--- src/rtl/uart_pkg.sv ---
// Shared definitions for the UART message sequencer: FSM/phase encodings,
// ASCII control characters and default parameter values.
package uart_pkg;

  localparam int unsigned DEF_NUM_MSG    = 8;
  localparam int unsigned DEF_MAX_LEN    = 48;
  localparam int unsigned DEF_FIFO_DEPTH = 8;
  localparam int unsigned DEF_CRLF_EN    = 1;

  // Each ROM entry is stored as a fixed-width, left-aligned character field.
  localparam int unsigned ROM_CHARS = 8;
  localparam int unsigned ROM_LEN_W = 4;

  localparam logic [7:0] ASCII_NUL = 8'h00;
  localparam logic [7:0] ASCII_LF  = 8'h0A;
  localparam logic [7:0] ASCII_CR  = 8'h0D;

  typedef enum logic [2:0] {
    ST_IDLE,
    ST_FETCH,
    ST_SEND,
    ST_WAIT_LO,
    ST_WAIT_HI
  } state_t;

  // Which character source the sequencer is currently draining.
  typedef enum logic [2:0] {
    PH_TEXT,
    PH_LF,
    PH_CR,
    PH_ECHO,
    PH_DONE
  } phase_t;

endpackage

--- src/rtl/msg_rom.sv ---
// Fixed message strings with a per-message length table, read
// combinationally by (id, index).
module msg_rom
  import uart_pkg::*;
#(
  parameter int unsigned ID_W  = 3,
  parameter int unsigned IDX_W = 6
) (
  input  logic [ID_W-1:0]      i_id,
  input  logic [IDX_W-1:0]     i_idx,
  output logic [7:0]           o_char_c,
  output logic [ROM_LEN_W-1:0] o_len_c
);

  logic [8*ROM_CHARS-1:0] w_str;
  int unsigned            w_pos;

  // Banner B is padded with NULs past its text; the NUL ends it early.
  always_comb begin
    w_str   = '0;
    o_len_c = '0;
    case (32'(i_id))
      0: begin w_str = {"Hello", 24'h0};  o_len_c = ROM_LEN_W'(5); end
      1: begin w_str = {"Mode?", 24'h0};  o_len_c = ROM_LEN_W'(5); end
      2: begin w_str = {"Mode I", 16'h0}; o_len_c = ROM_LEN_W'(6); end
      3: begin w_str = {"Mode L", 16'h0}; o_len_c = ROM_LEN_W'(6); end
      4: begin w_str = {"Mode A", 16'h0}; o_len_c = ROM_LEN_W'(6); end
      5: begin w_str = {"Mode B", 16'h0}; o_len_c = ROM_LEN_W'(8); end
      default: begin
        w_str   = '0;
        o_len_c = '0;
      end
    endcase
  end

  always_comb begin
    w_pos    = 32'(i_idx);
    o_char_c = ASCII_NUL;
    if (w_pos < ROM_CHARS) begin
      o_char_c = 8'(w_str >> (8 * (ROM_CHARS - 1 - w_pos)));
    end
  end

endmodule

--- src/rtl/uart_msg_sequencer.sv ---
// Streams stored messages (plus optional LF/CR) and keyboard-echo bytes to a
// UART transmitter over a READY/SEND/DATA handshake; echo never splits a message.
module uart_msg_sequencer
  import uart_pkg::*;
#(
  parameter int unsigned NUM_MSG    = DEF_NUM_MSG,
  parameter int unsigned MAX_LEN    = DEF_MAX_LEN,
  parameter int unsigned FIFO_DEPTH = DEF_FIFO_DEPTH,
  parameter int unsigned CRLF_EN    = DEF_CRLF_EN
) (
  input  logic                       CLK,
  input  logic                       rst,
  input  logic                       msg_valid,
  input  logic [$clog2(NUM_MSG)-1:0] msg_id,
  output logic                       msg_ready,
  input  logic                       echo_valid,
  input  logic [7:0]                 echo_data,
  output logic                       echo_ready,
  input  logic                       tx_rdy,
  output logic                       tx_send,
  output logic [7:0]                 tx_data,
  output logic                       busy,
  output logic                       drop_flag
);

  localparam int unsigned ID_W  = $clog2(NUM_MSG);
  localparam int unsigned IDX_W = $clog2(MAX_LEN);
  localparam int unsigned PTR_W = $clog2(FIFO_DEPTH);
  localparam logic [PTR_W:0]   PTR_ONE = 1;
  localparam logic [IDX_W-1:0] IDX_ONE = 1;

  state_t               r_state, w_state_nxt;
  phase_t               r_phase, w_phase_nxt;
  logic [ID_W-1:0]      r_id, w_id_nxt;
  logic [IDX_W-1:0]     r_idx, w_idx_nxt;
  logic                 r_text_done, w_text_done_nxt;
  logic [7:0]           r_echo, w_echo_nxt;
  logic [7:0]           r_tx_data, w_tx_data_nxt;
  logic                 r_live;
  logic                 r_drop;
  logic [PTR_W:0]       r_wr_ptr, r_rd_ptr;
  logic [7:0]           r_mem [FIFO_DEPTH];

  logic                 w_full, w_empty, w_push, w_pop;
  logic [7:0]           w_rom_char;
  logic [ROM_LEN_W-1:0] w_rom_len;
  int unsigned          w_len;
  logic                 w_text_end, w_have;
  logic [7:0]           w_char;

  msg_rom #(
    .ID_W  (ID_W),
    .IDX_W (IDX_W)
  ) u_msg_rom (
    .i_id     (r_id),
    .i_idx    (r_idx),
    .o_char_c (w_rom_char),
    .o_len_c  (w_rom_len)
  );

  // Echo FIFO: extra pointer bit distinguishes full from empty.
  assign w_empty    = (r_wr_ptr == r_rd_ptr);
  assign w_full     = (r_wr_ptr[PTR_W] != r_rd_ptr[PTR_W]) &&
                      (r_wr_ptr[PTR_W-1:0] == r_rd_ptr[PTR_W-1:0]);
  assign echo_ready = r_live && !w_full;
  assign w_push     = echo_valid && echo_ready;

  always_ff @(posedge CLK) begin
    if (w_push) begin
      r_mem[r_wr_ptr[PTR_W-1:0]] <= echo_data;
    end
  end

  // Character selection; r_idx already points at the next character after a send.
  always_comb begin
    w_len      = (32'(w_rom_len) > MAX_LEN) ? MAX_LEN : 32'(w_rom_len);
    w_text_end = r_text_done || (32'(r_id) >= NUM_MSG) ||
                 (32'(r_idx) >= w_len) || (w_rom_char == ASCII_NUL);
    w_char     = ASCII_NUL;
    w_have     = 1'b1;
    case (r_phase)
      PH_TEXT: begin
        w_char = w_text_end ? ASCII_LF : w_rom_char;
        w_have = !w_text_end || (CRLF_EN != 0);
      end
      PH_LF:   w_char = ASCII_LF;
      PH_CR:   w_char = ASCII_CR;
      PH_ECHO: w_char = r_echo;
      default: w_have = 1'b0;
    endcase
  end

  always_comb begin
    w_state_nxt     = r_state;
    w_phase_nxt     = r_phase;
    w_id_nxt        = r_id;
    w_idx_nxt       = r_idx;
    w_text_done_nxt = r_text_done;
    w_echo_nxt      = r_echo;
    w_tx_data_nxt   = r_tx_data;
    w_pop           = 1'b0;
    case (r_state)
      ST_IDLE: begin
        if (msg_valid && msg_ready) begin
          w_id_nxt        = msg_id;
          w_idx_nxt       = '0;
          w_text_done_nxt = 1'b0;
          w_phase_nxt     = PH_TEXT;
          w_state_nxt     = ST_FETCH;
        end else if (!w_empty) begin
          w_pop       = 1'b1;
          w_echo_nxt  = r_mem[r_rd_ptr[PTR_W-1:0]];
          w_phase_nxt = PH_ECHO;
          w_state_nxt = ST_FETCH;
        end
      end
      ST_FETCH: begin
        if (!w_have) begin
          w_state_nxt = ST_IDLE;
        end else begin
          w_tx_data_nxt = w_char;
          if (r_phase == PH_TEXT && w_text_end) begin
            w_phase_nxt = PH_LF;
          end
          w_state_nxt = ST_SEND;
        end
      end
      ST_SEND: begin
        if (tx_rdy) begin
          w_state_nxt = ST_WAIT_LO;
          case (r_phase)
            PH_TEXT: begin
              // Saturate at the last legal index instead of wrapping past it.
              if (32'(r_idx) == MAX_LEN - 1) begin
                w_text_done_nxt = 1'b1;
              end else begin
                w_idx_nxt = r_idx + IDX_ONE;
              end
            end
            PH_LF:   w_phase_nxt = PH_CR;
            default: w_phase_nxt = PH_DONE;
          endcase
        end
      end
      ST_WAIT_LO: begin
        if (!tx_rdy) begin
          w_state_nxt = ST_WAIT_HI;
        end
      end
      ST_WAIT_HI: begin
        if (tx_rdy) begin
          w_state_nxt = w_have ? ST_FETCH : ST_IDLE;
        end
      end
      default: w_state_nxt = ST_IDLE;
    endcase
  end

  always_ff @(posedge CLK or posedge rst) begin
    if (rst) begin
      r_state     <= ST_IDLE;
      r_phase     <= PH_DONE;
      r_id        <= '0;
      r_idx       <= '0;
      r_text_done <= 1'b0;
      r_echo      <= '0;
      r_tx_data   <= '0;
      r_live      <= 1'b0;
      r_drop      <= 1'b0;
      r_wr_ptr    <= '0;
      r_rd_ptr    <= '0;
    end else begin
      r_state     <= w_state_nxt;
      r_phase     <= w_phase_nxt;
      r_id        <= w_id_nxt;
      r_idx       <= w_idx_nxt;
      r_text_done <= w_text_done_nxt;
      r_echo      <= w_echo_nxt;
      r_tx_data   <= w_tx_data_nxt;
      r_live      <= 1'b1;
      if (echo_valid && r_live && w_full) begin
        r_drop <= 1'b1;
      end
      if (w_push) begin
        r_wr_ptr <= r_wr_ptr + PTR_ONE;
      end
      if (w_pop) begin
        r_rd_ptr <= r_rd_ptr + PTR_ONE;
      end
    end
  end

  assign msg_ready = r_live && (r_state == ST_IDLE);
  assign tx_send   = (r_state == ST_SEND) && tx_rdy;
  assign tx_data   = r_tx_data;
  assign busy      = (r_state != ST_IDLE);
  assign drop_flag = r_drop;

endmodule

--- config.mk ---
export PLATFORM = ihp-sg13g2
export DESIGN_NAME = uart_msg_sequencer
export DESIGN_NICKNAME = d
export VERILOG_FILES = /design/src/rtl/uart_pkg.sv /design/src/rtl/msg_rom.sv /design/src/rtl/uart_msg_sequencer.sv
export SDC_FILE = /design/constraint.sdc
export NUM_CORES = 1
export LEC_CHECK = 0
export BUFFER_PORTS_ARGS = -buffer_cell sg13g2_buf_1
export CORE_MARGIN = 20
export CORE_UTILIZATION = 60
export DETAILED_ROUTE_END_ITERATION = 6
export PLACE_DENSITY = 0.81
export SYNTH_ARGS = -nofsm -noshare
export SYNTH_HDL_FRONTEND = slang
export SYNTH_HIERARCHICAL = 1
export SYNTH_SLANG_ARGS = --single-unit
--- constraint.sdc ---
create_clock -name CLK -period 1.8 [get_ports CLK]
set_clock_uncertainty 0.05 [all_clocks]
set_input_delay 0.09 -clock CLK [delete_from_list [all_inputs] [get_ports CLK]]
set_output_delay 0.09 -clock CLK [all_outputs]
set_load 0.1 [all_outputs]
==> results of run 1 <==
## per-layer routing
layer	GRT usage	part of all wire	vias to the layer above	routed length [um]
Metal1	-	-	2049	-
Metal2	0.211	0.56	1846	8940
Metal3	0.112	0.42	82	6660
Metal4	0	0.025	0	399
Metal5	0	0	-	0
## worst max-delay path: cells and delay by family, from the launching register on
kind | cells | cell delay (ns)
AND/OR/NAND/NOR | 5 | 0.64
AO/OA/AOI/OAI | 4 | 0.44
buffers and inverters | 1 | 0.14
flip-flops | 1 | 0.24
## sequential cells by signal (all words and copies together), names as in the netlist
signal       cells
r_rd_ptr         4
r_echo           8
r_wr_ptr         4
r_live           1
drop_flag        1
tx_data          8
r_mem           64
r_text_done      1
r_id             3
r_phase          3
r_state          3
r_idx            6
## layout make-up
type	count	area share
Clock buffer	17	0.0349
Clock inverter	6	0.00291
Inverter	32	0.0155
Multi-Input combinational cell	323	0.377
Sequential cell	106	0.463
Tie cell	66	0.0427
Timing Repair Buffer	78	0.0639
## worst max path at each step
stage	startpoint	to	slack, ns
finish	r_id[1]$_DFFE_PP0P_	r_phase[1]$_DFFE_PP0P_	0.15
global route	r_id[1]$_DFFE_PP0P_	r_phase[1]$_DFFE_PP0P_	0.01
CTS	r_id[1]$_DFFE_PP0P_	r_phase[1]$_DFFE_PP0P_	0.13
detailed placement	r_id[1]$_DFFE_PP0P_	r_phase[1]$_DFFE_PP0P_	0.16
global placement	r_id[2]$_DFFE_PP0P_	r_phase[1]$_DFFE_PP0P_	0.21
floorplan	r_state[0]$_DFFE_PP0P_	r_phase[2]$_DFFE_PP1P_	0.20
## what timing repair did
action / 4_1_cts / 5_1_grt
gates resized for setup: 0 / 1
setup endpoints to repair: 0 / 1
hold buffers: 12 / 1
endpoints found under the hold margin: 56 / 6
## cell usage in the layout (no fill, tap or decap), types with 13 or more instances in the layout
| master | count |
|---|---|
| mux4_1 | 16 |
| a21oi_1 | 40 |
| buf_8 | 17 |
| nand2_1 | 18 |
| nor2_1 | 29 |
| tiehi | 65 |
| inv_1 | 38 |
| o21ai_1 | 18 |
| dfrbpq_1 | 106 |
| buf_1 | 55 |
| nor2b_1 | 16 |
| a22oi_1 | 13 |
| dlygate4sd3_1 | 13 |
| nand3_1 | 14 |
| mux2_1 | 68 |
## power groups by stage
stage | clock network, mW | logic, mW | registers, mW
2_1_floorplan | 0 | 2.77 | 5.29
5_1_grt | 1.34 | 3.72 | 5.30
6_report | 1.24 | 3.44 | 5.21
3_5_place_dp | 0 | 3.38 | 5.24
4_1_cts | 1.26 | 3.42 | 5.21
3_3_place_gp | 0 | 3.29 | 5.19
## logic make-up (layout without fill, tap and decap cells)
logic type,Yosys count,in the layout,share of synthesized area
DFF,106,106,0.513
xor gates and xnor gates,15,15,0.0215
and+or+nand+nor,141,141,0.132
other,2,66,0.00143
AOI/OAI and AO/OA,83,83,0.0817
muxes,84,84,0.182
buffers and inverters,81,133,0.0686
==> flow_metrics.tcl, run 1 <==
set metrics [dict create \
    status "finished with violations" \
    violations "fanout limit" \
    synth.top_cell.area_share 0.513 \
    finalSetupViolCount 0 \
    clkPwrFrac 0.125 \
    p_total_mw 9.89 \
    die_h_um 170 \
    multi_input_area_sq_um 4230 \
    nWellTaps 0 \
    crit_required_ns 1.95 \
    start_kind "flip-flop" \
    reg2reg_from "r_id[1]$_DFFE_PP0P_" \
    drv_cap 0 \
    ir_drop_mv 7.78 \
    end_kind "flip-flop" \
    drtIter0Drc 148 \
    syn_inst 512 \
    yosys.area.top_type "dfrbpq_1" \
    final_core_util 0.694 \
    ys_types 38 \
    root_buffer "buf_4" \
    dieArea_sq_um 28900 \
    grt_pass1_vias 4131 \
    htreeDepth 4 \
    cp.arrival_ns 1.80 \
    die_w_um 170 \
    drive_gt1_frac 0.0605 \
    power_leakage_nw 373 \
    finalHoldViolCount 0 \
    cts_tree "done" \
    fin_area_sq_um 11200 \
    area_growth_pct 10.8 \
    yosysSeqAreaShare 0.513 \
    cts_setup_buffers 0 \
    nets 640 \
    fill_cells 741 \
    worstRegToRegCells 10 \
    dpl.cell_count 592 \
    post-route-min-period_ns 1.65 \
    p_sw_mw 2.91 \
    whs_ns 0.0701 \
    slowest_stage "dfrbpq_1" \
    crit_type "reg2reg" \
    routed_wl_mm 16.0 \
    antenna_found_initial 0 \
    relSlewSlack 0.829 \
    fmax_ghz 0.606 \
    placed_area_sq_um 10600 \
    insertion_delay_ns 0.34 \
    ys.flop_type "dfrbpq_1" \
    switching_share 0.294 \
    num_rows 33 \
    drv_fanout 1 \
    grt_max_degree 17 \
    clock_sinks 106 \
    avgRoutedWirePerCell_um 25.5 \
    dp_hpwl_mm 11.8 \
    vias 3977 \
    p_per_area_nw_per_um2 881 \
    grt_pass1_wl_mm 25.9 \
    core_area_sq_um 16200 \
    drt_pass1_iterations 4 \
    fin_setup_tns_ns 0 \
    synth_commonest_cells "dfrbpq_1 (106), mux2_1 (68), a21oi_1 (41)" \
    clock_path_buffers 2 \
    ff2ff_setup_slack_ns 0.15 \
    critical-path-max-stage-delay_ns 0.24 \
    yosys_warnings 4 \
    cts.clk_slew.worst_paths_ns 0.04 \
    port_buffers 28 \
    seq_area_sq_um 5190 \
    p_seq_frac 0.527 \
    ant_nets 0 \
    rsz0062_at_grt "no" \
    antennaDiodeCount 0 \
    final_cells 628 \
    netlist_area_sq_um 10100 \
    drv_slew 0 \
    p_int_mw 6.98 \
    cts_buffers 17 \
    synth.avg_cell_area_sq_um 19.8 \
    ios 29 \
    globalRouteOverflowTotal 0 \
    crit_top_cell "nor2_1" \
    via_per_inst 6.33 \
    setup_ws_ns 0.151 \
    track_usage 0.0779 \
    synth.ff_latch_count 106 \
    preCtsSetupSlack_ns 0.163 \
    crit_chain "buf_2 > nor4_2 > nor2_1 > a21oi_1 > o21ai_1 > nor4_1 > nand2_1 > a21oi_2 > nor2_1 > a221oi_1" \
    tightest_slew_ns 0.428 \
    synthTopCellsByArea "dfrbpq_1 (51%), mux2_1 (12%), mux4_1 (6.0%)" \
    power_frac_comb 0.348 \
    synthMostInstantiatedCell "dfrbpq_1" \
    hp-class "in2async" \
    fin_crit_sh 0.916 \
    gp_congestion 0.467 \
    drc 0 \
    worstReg2RegEnd "r_phase[1]$_DFFE_PP0P_" \
    initial_core_util 0.626 \
    cp_max_fo 8 \
]
(Power assumes the default switching activity.)
==> run 2, diff against run 1 <==
CELL_PAD_IN_SITES_DETAIL_PLACEMENT = 1   (was default)
CELL_PAD_IN_SITES_GLOBAL_PLACEMENT = 1   (was default)
CORE_UTILIZATION = 51   (was 60)
PLACE_DENSITY = default   (was 0.81)
PLACE_DENSITY_LB_ADDON = 0.1   (was default)
==> run 2 against run 1 <==
The flow still finishes with violations (fanout limit). Die area increased by 13%. Via count decreased by 1.1%. Utilization decreased by 9.4 points. Clock power increased by 62%. Cell count decreased by 0.32%. Sequential power about the same. Highest routed layer unchanged.
==> flow_metrics.tcl, run 2 (same netlist as run 1, synthesis figures left out) <==
set metrics [dict create \
    p_per_area_nw_per_um2 931 \
    crit_required_ns 1.93 \
    vias 3933 \
    dp_hpwl_mm 13.3 \
    ir_drop_mv 9.86 \
    area_growth_pct 13.3 \
    ios 29 \
    die_h_um 181 \
    crit_type "reg2reg" \
    drv_cap 0 \
    preCtsSetupSlack_ns 0.0931 \
    initial_core_util 0.529 \
    root_buffer "buf_8" \
    drtIter0Drc 128 \
    num_rows 36 \
    antennaDiodeCount 0 \
    post-route-min-period_ns 1.66 \
    fin_crit_sh 0.921 \
    p_int_mw 7.63 \
    drive_gt1_frac 0.0591 \
    globalRouteOverflowTotal 0 \
    ant_nets 0 \
    end_kind "flip-flop" \
    cts_tree "done" \
    die_w_um 181 \
    setup_ws_ns 0.142 \
    drv_fanout 1 \
    tightest_slew_ns 0.433 \
    power_frac_comb 0.325 \
    clkPwrFrac 0.188 \
    core_area_sq_um 19100 \
    cp.arrival_ns 1.78 \
    cp_max_fo 8 \
    drt_pass1_iterations 4 \
    fin_area_sq_um 11500 \
    switching_share 0.286 \
    nWellTaps 0 \
    violations "fanout limit" \
    grt_max_degree 17 \
    dieArea_sq_um 32700 \
    cts_setup_buffers 0 \
    clock_sinks 106 \
    antenna_found_initial 0 \
    p_seq_frac 0.487 \
    drv_slew 0 \
    largest_reg_flops 64 \
    htreeDepth 4 \
    placed_area_sq_um 10600 \
    nets 638 \
    via_per_inst 6.28 \
    wl_metal3_mm 6.87 \
    insertion_delay_ns 0.29 \
    fin_setup_tns_ns 0 \
    clock_path_buffers 2 \
    avgRoutedWirePerCell_um 27.7 \
    finalHoldViolCount 0 \
    power_leakage_nw 492 \
    grt_pass1_wl_mm 27.7 \
    cts_buffers 17 \
    wl_metal4_um 367 \
    drc 0 \
    wl_metal2_mm 10.1 \
    track_usage 0.0729 \
    p_sw_mw 3.06 \
    fmax_ghz 0.603 \
    final_cell_mix "dfrbpq_1 (106), mux2_1 (68), tiehi (65)" \
    relSlewSlack 0.827 \
    hp-class "in2reg" \
    cts.clk_slew.worst_paths_ns 0.03 \
    grt_pass1_vias 4225 \
    port_buffers 28 \
    final_common_cell "dfrbpq_1" \
    status "finished with violations" \
    finalSetupViolCount 0 \
    start_kind "flip-flop" \
    top_layer "Metal4" \
    routed_wl_mm 17.4 \
    rsz0062_at_grt "no" \
    gp_congestion 0.490 \
    p_total_mw 10.7 \
]
[run 2: metrics by stage]
| step | util | cells | hold slack, ns |
|---|---|---|---|
| finish | 0.600 | 626 | 0.0461 |
| detailed placement | 0.554 | 598 | 0.230 |
| floorplan | - | 576 | 0.169 |
| CTS | 0.599 | 626 | 0.0314 |
| global route | 0.600 | 626 | 0.0454 |
| global placement | 0.554 | 598 | 0.221 |
[run 2: power by group through the flow]
stage	logic [mW]	registers [mW]	clock network (mW)
finish	3.47	5.21	2.01
global route	3.79	5.31	2.12
CTS	3.49	5.22	2.04
detailed placement	3.45	5.24	0
global placement	3.37	5.19	0
floorplan	2.77	5.29	0
[run 2: worst paths after layout]
kind	start	to	slack, ns	depth (start not counted)
max in group asynchronous	rst	r_rd_ptr[3]$_DFFE_PP0P_	1.14	4
hold reg to reg	drop_flag$_DFFE_PP0P_	drop_flag$_DFFE_PP0P_	0.24	2
setup / recovery	r_wr_ptr[1]$_DFFE_PP0P_	r_mem[4][0]$_DFFE_PP_	0.14	6
hold / removal	echo_data[1]	r_mem[2][1]$_DFFE_PP_	0.05	2
setup reg to reg	r_wr_ptr[1]$_DFFE_PP0P_	r_mem[4][0]$_DFFE_PP_	0.14	6
min in group asynchronous	rst	r_idx[4]$_DFFE_PP0P_	0.10	2
[run 2: critical path: stages, from the launching register on]
cell	delay [ns]
dfrbpq_1	0.27
xor2_1	0.17
or4_1	0.16
nand4_1	0.25
nor3_1	0.14
buf_1	0.27
mux2_1	0.22
[run 2: layout make-up]
| class | instances | area (sq um) |
|---|---|---|
| Tie cell | 66 | 479 |
| Multi-Input combinational cell | 323 | 4230 |
| Clock buffer | 17 | 749 |
| Inverter | 32 | 174 |
| Fill cell | 1164 | 7660 |
| Timing Repair Buffer | 76 | 619 |
| Clock inverter | 6 | 32.7 |
| Sequential cell | 106 | 5190 |
[run 2: what timing repair did]
item / 4_1_cts / 5_1_grt
hold endpoints to repair: 6 / 0
gates resized for setup: 0 / 3
endpoints found under the setup margin: 0 / 2
hold buffers: 5 / 0
[run 2: metal layers]
| metal | global-route usage | up-vias |
|---|---|---|
| Metal2 | 0.196 | 1826 |
| Metal1 | - | 2047 |
| Metal5 | 0 | - |
| Metal4 | 0.00191 | 0 |
| Metal3 | 0.104 | 60 |
==> run 3, diff against run 2 <==
CORE_UTILIZATION = 46   (was 51)
clock period = 1.3 ns   (was 1.8 ns; I/O delays follow)
==> run 3 against run 2 <==
The flow finishes with violations (fanout limit, setup timing). Cell count grew 17%. Sequential cell count is the same. Via count grew 13%. Sequential share of layout area shrank 4.9 points. Hold slack lost 0.028 ns. Wire length grew 17%. Register-to-register slack lost 0.31 ns. Fmax grew 13%. Global-route usage grew 0.44 points. Cell area grew 13%. Largest cell class unchanged.
==> flow_metrics.tcl, run 3 (same netlist as run 1, synthesis figures left out) <==
set metrics [dict create \
    status "finished with violations" \
    violations "fanout limit, setup timing" \
    switching_share 0.289 \
    power_leakage_nw 546 \
    die_h_um 188 \
    vias 4434 \
    p_int_mw 11.6 \
    start_kind "flip-flop" \
    core_area_sq_um 21200 \
    clock_sinks 106 \
    clkPwrFrac 0.171 \
    cts_tree "done" \
    slowest_stage "dfrbpq_2" \
    clock_path_buffers 2 \
    fin_area_sq_um 12900 \
    insertion_delay_ns 0.29 \
    drv_slew 0 \
    grt_pass1_wl_mm 31.8 \
    critical-path-max-stage-delay_ns 0.22 \
    grt_pass1_vias 4696 \
    ant_nets 0 \
    busiest_layer "Metal2" \
    initial_core_util 0.477 \
    cp.buffers_inverters 2 \
    drt_pass1_iterations 4 \
    p_seq_frac 0.438 \
    num_rows 38 \
    track_usage 0.0773 \
    root_buffer "buf_8" \
    area_growth_pct 27.8 \
    finalSetupViolCount 40 \
    via_per_inst 6.05 \
    fmax_ghz 0.680 \
    port_buffers 28 \
    crit_chain "buf_8 > nor2b_2 > o21ai_1 > nor2b_2 > o21ai_1 > nor4_1 > nand2_1 > a21oi_2 > buf_1 > nor4_2 > nor3_1" \
    end_kind "flip-flop" \
    crit_type "reg2reg" \
    final_common_cell "buf_1" \
    reg2reg_from "r_id[2]$_DFFE_PP0P_" \
    grt_max_degree 17 \
    drive_gt1_frac 0.175 \
    grt_util_metal4 0 \
    cp_max_fo 5 \
    antennaDiodeCount 0 \
    p_total_mw 16.3 \
    drv_fanout 1 \
    tightest_slew_ns 0.429 \
    routed_wl_mm 20.2 \
    placed_area_sq_um 11300 \
    final_cell_mix "buf_1 (118), dfrbpq_1 (91), mux2_1 (68)" \
    nWellTaps 0 \
    antenna_found_initial 0 \
    dieArea_sq_um 35500 \
    hp-start "echo_data[6]" \
    drv_cap 0 \
    cp_top_family "simple AND/OR/NAND/NOR gates" \
    gp_congestion 0.502 \
    cp.arrival_ns 1.59 \
    preCtsSetupSlack_ns -0.245 \
    p_per_area_nw_per_um2 1260 \
    globalRouteOverflowTotal 0 \
    cts_buffers 17 \
    drtIter0Drc 164 \
    avgRoutedWirePerCell_um 27.6 \
    nets 745 \
    dp_hpwl_mm 14.9 \
    htreeDepth 4 \
    power_frac_comb 0.391 \
    fin_crit_sh 1.13 \
    relSlewSlack 0.829 \
    metal3_usage 0.107 \
    ir_drop_mv 24.1 \
    hp-class "in2reg" \
    p_sw_mw 4.73 \
    crit_required_ns 1.42 \
    use_metal2 0.214 \
    cts.clk_slew.worst_paths_ns 0.03 \
    die_w_um 188 \
    ios 29 \
    setup.worst_path.start "r_id[2]$_DFFE_PP0P_" \
    drc 0 \
    largest_reg_flops 64 \
    post-route-min-period_ns 1.47 \
    finalHoldViolCount 0 \
    rsz0062_at_grt "yes" \
    setup_ws_ns -0.171 \
]
-- run 3: final cells by class --
type	instances	area, sq um
repair buffers	183	1910
clock inverters	6	32.7
tie cells	66	479
inverters	32	181
multi-input cells	323	4370
clock buffers	17	749
flip-flops and latches	106	5220
fillers	1288	8300
-- run 3: power groups by stage --
stage / Sequential [mW] / Clock, mW / Combinational (mW)
2_1_floorplan: 7.32 / 0 / 3.85
6_report: 7.16 / 2.79 / 6.38
3_5_place_dp: 7.14 / 0 / 5.50
4_1_cts: 7.14 / 2.83 / 5.81
5_1_grt: 7.29 / 2.95 / 6.91
3_3_place_gp: 7.09 / 0 / 5.34
-- run 3: final timing paths --
check,slack (ns),end,depth (start not counted)
min in group asynchronous,0.38,r_state[0]$_DFFE_PP0P_,3
worst max-delay path,-0.17,r_phase[0]$_DFFE_PP0P_,11
worst min register to register,0.23,drop_flag$_DFFE_PP0P_,2
worst max register to register,-0.17,r_phase[0]$_DFFE_PP0P_,11
max in group asynchronous,0.39,r_echo[0]$_DFFE_PP0P_,5
worst min-delay path,0.02,r_mem[7][6]$_DFFE_PP_,2
-- run 3: worst register-to-register path, delay by kind of cell (launching register included) --
family	cells	stage delay [ns]
compound gates	3	0.32
simple gates	6	0.56
flops	1	0.22
buf+inv	2	0.20
-- run 3: metrics by stage --
stage	hold WS (ns)	cells	TNS [ns]	utilization
2_1_floorplan	0.144	576	-0.488	-
3_3_place_gp	0.214	668	-3.56	0.531
3_5_place_dp	0.216	668	-5.80	0.531
4_1_cts	0.00299	711	-1.37	0.586
5_1_grt	0.0145	733	-7.97	0.609
6_report	0.0177	733	-1.67	0.609
-- run 3: per-layer routing --
metal | routed length, um | vias up
Metal3 | 7830 | 53
Metal1 | - | 2260
Metal4 | 247 | 0
Metal2 | 12200 | 2121
Metal5 | 0 | -
-- run 3: repair_timing --
item,in CTS,in global routing
endpoints found under the hold margin,13,0
hold buffers,8,0
pin swaps,17,42
setup endpoints to repair,82,97
gates resized for setup,32,61
setup buffers,13,28
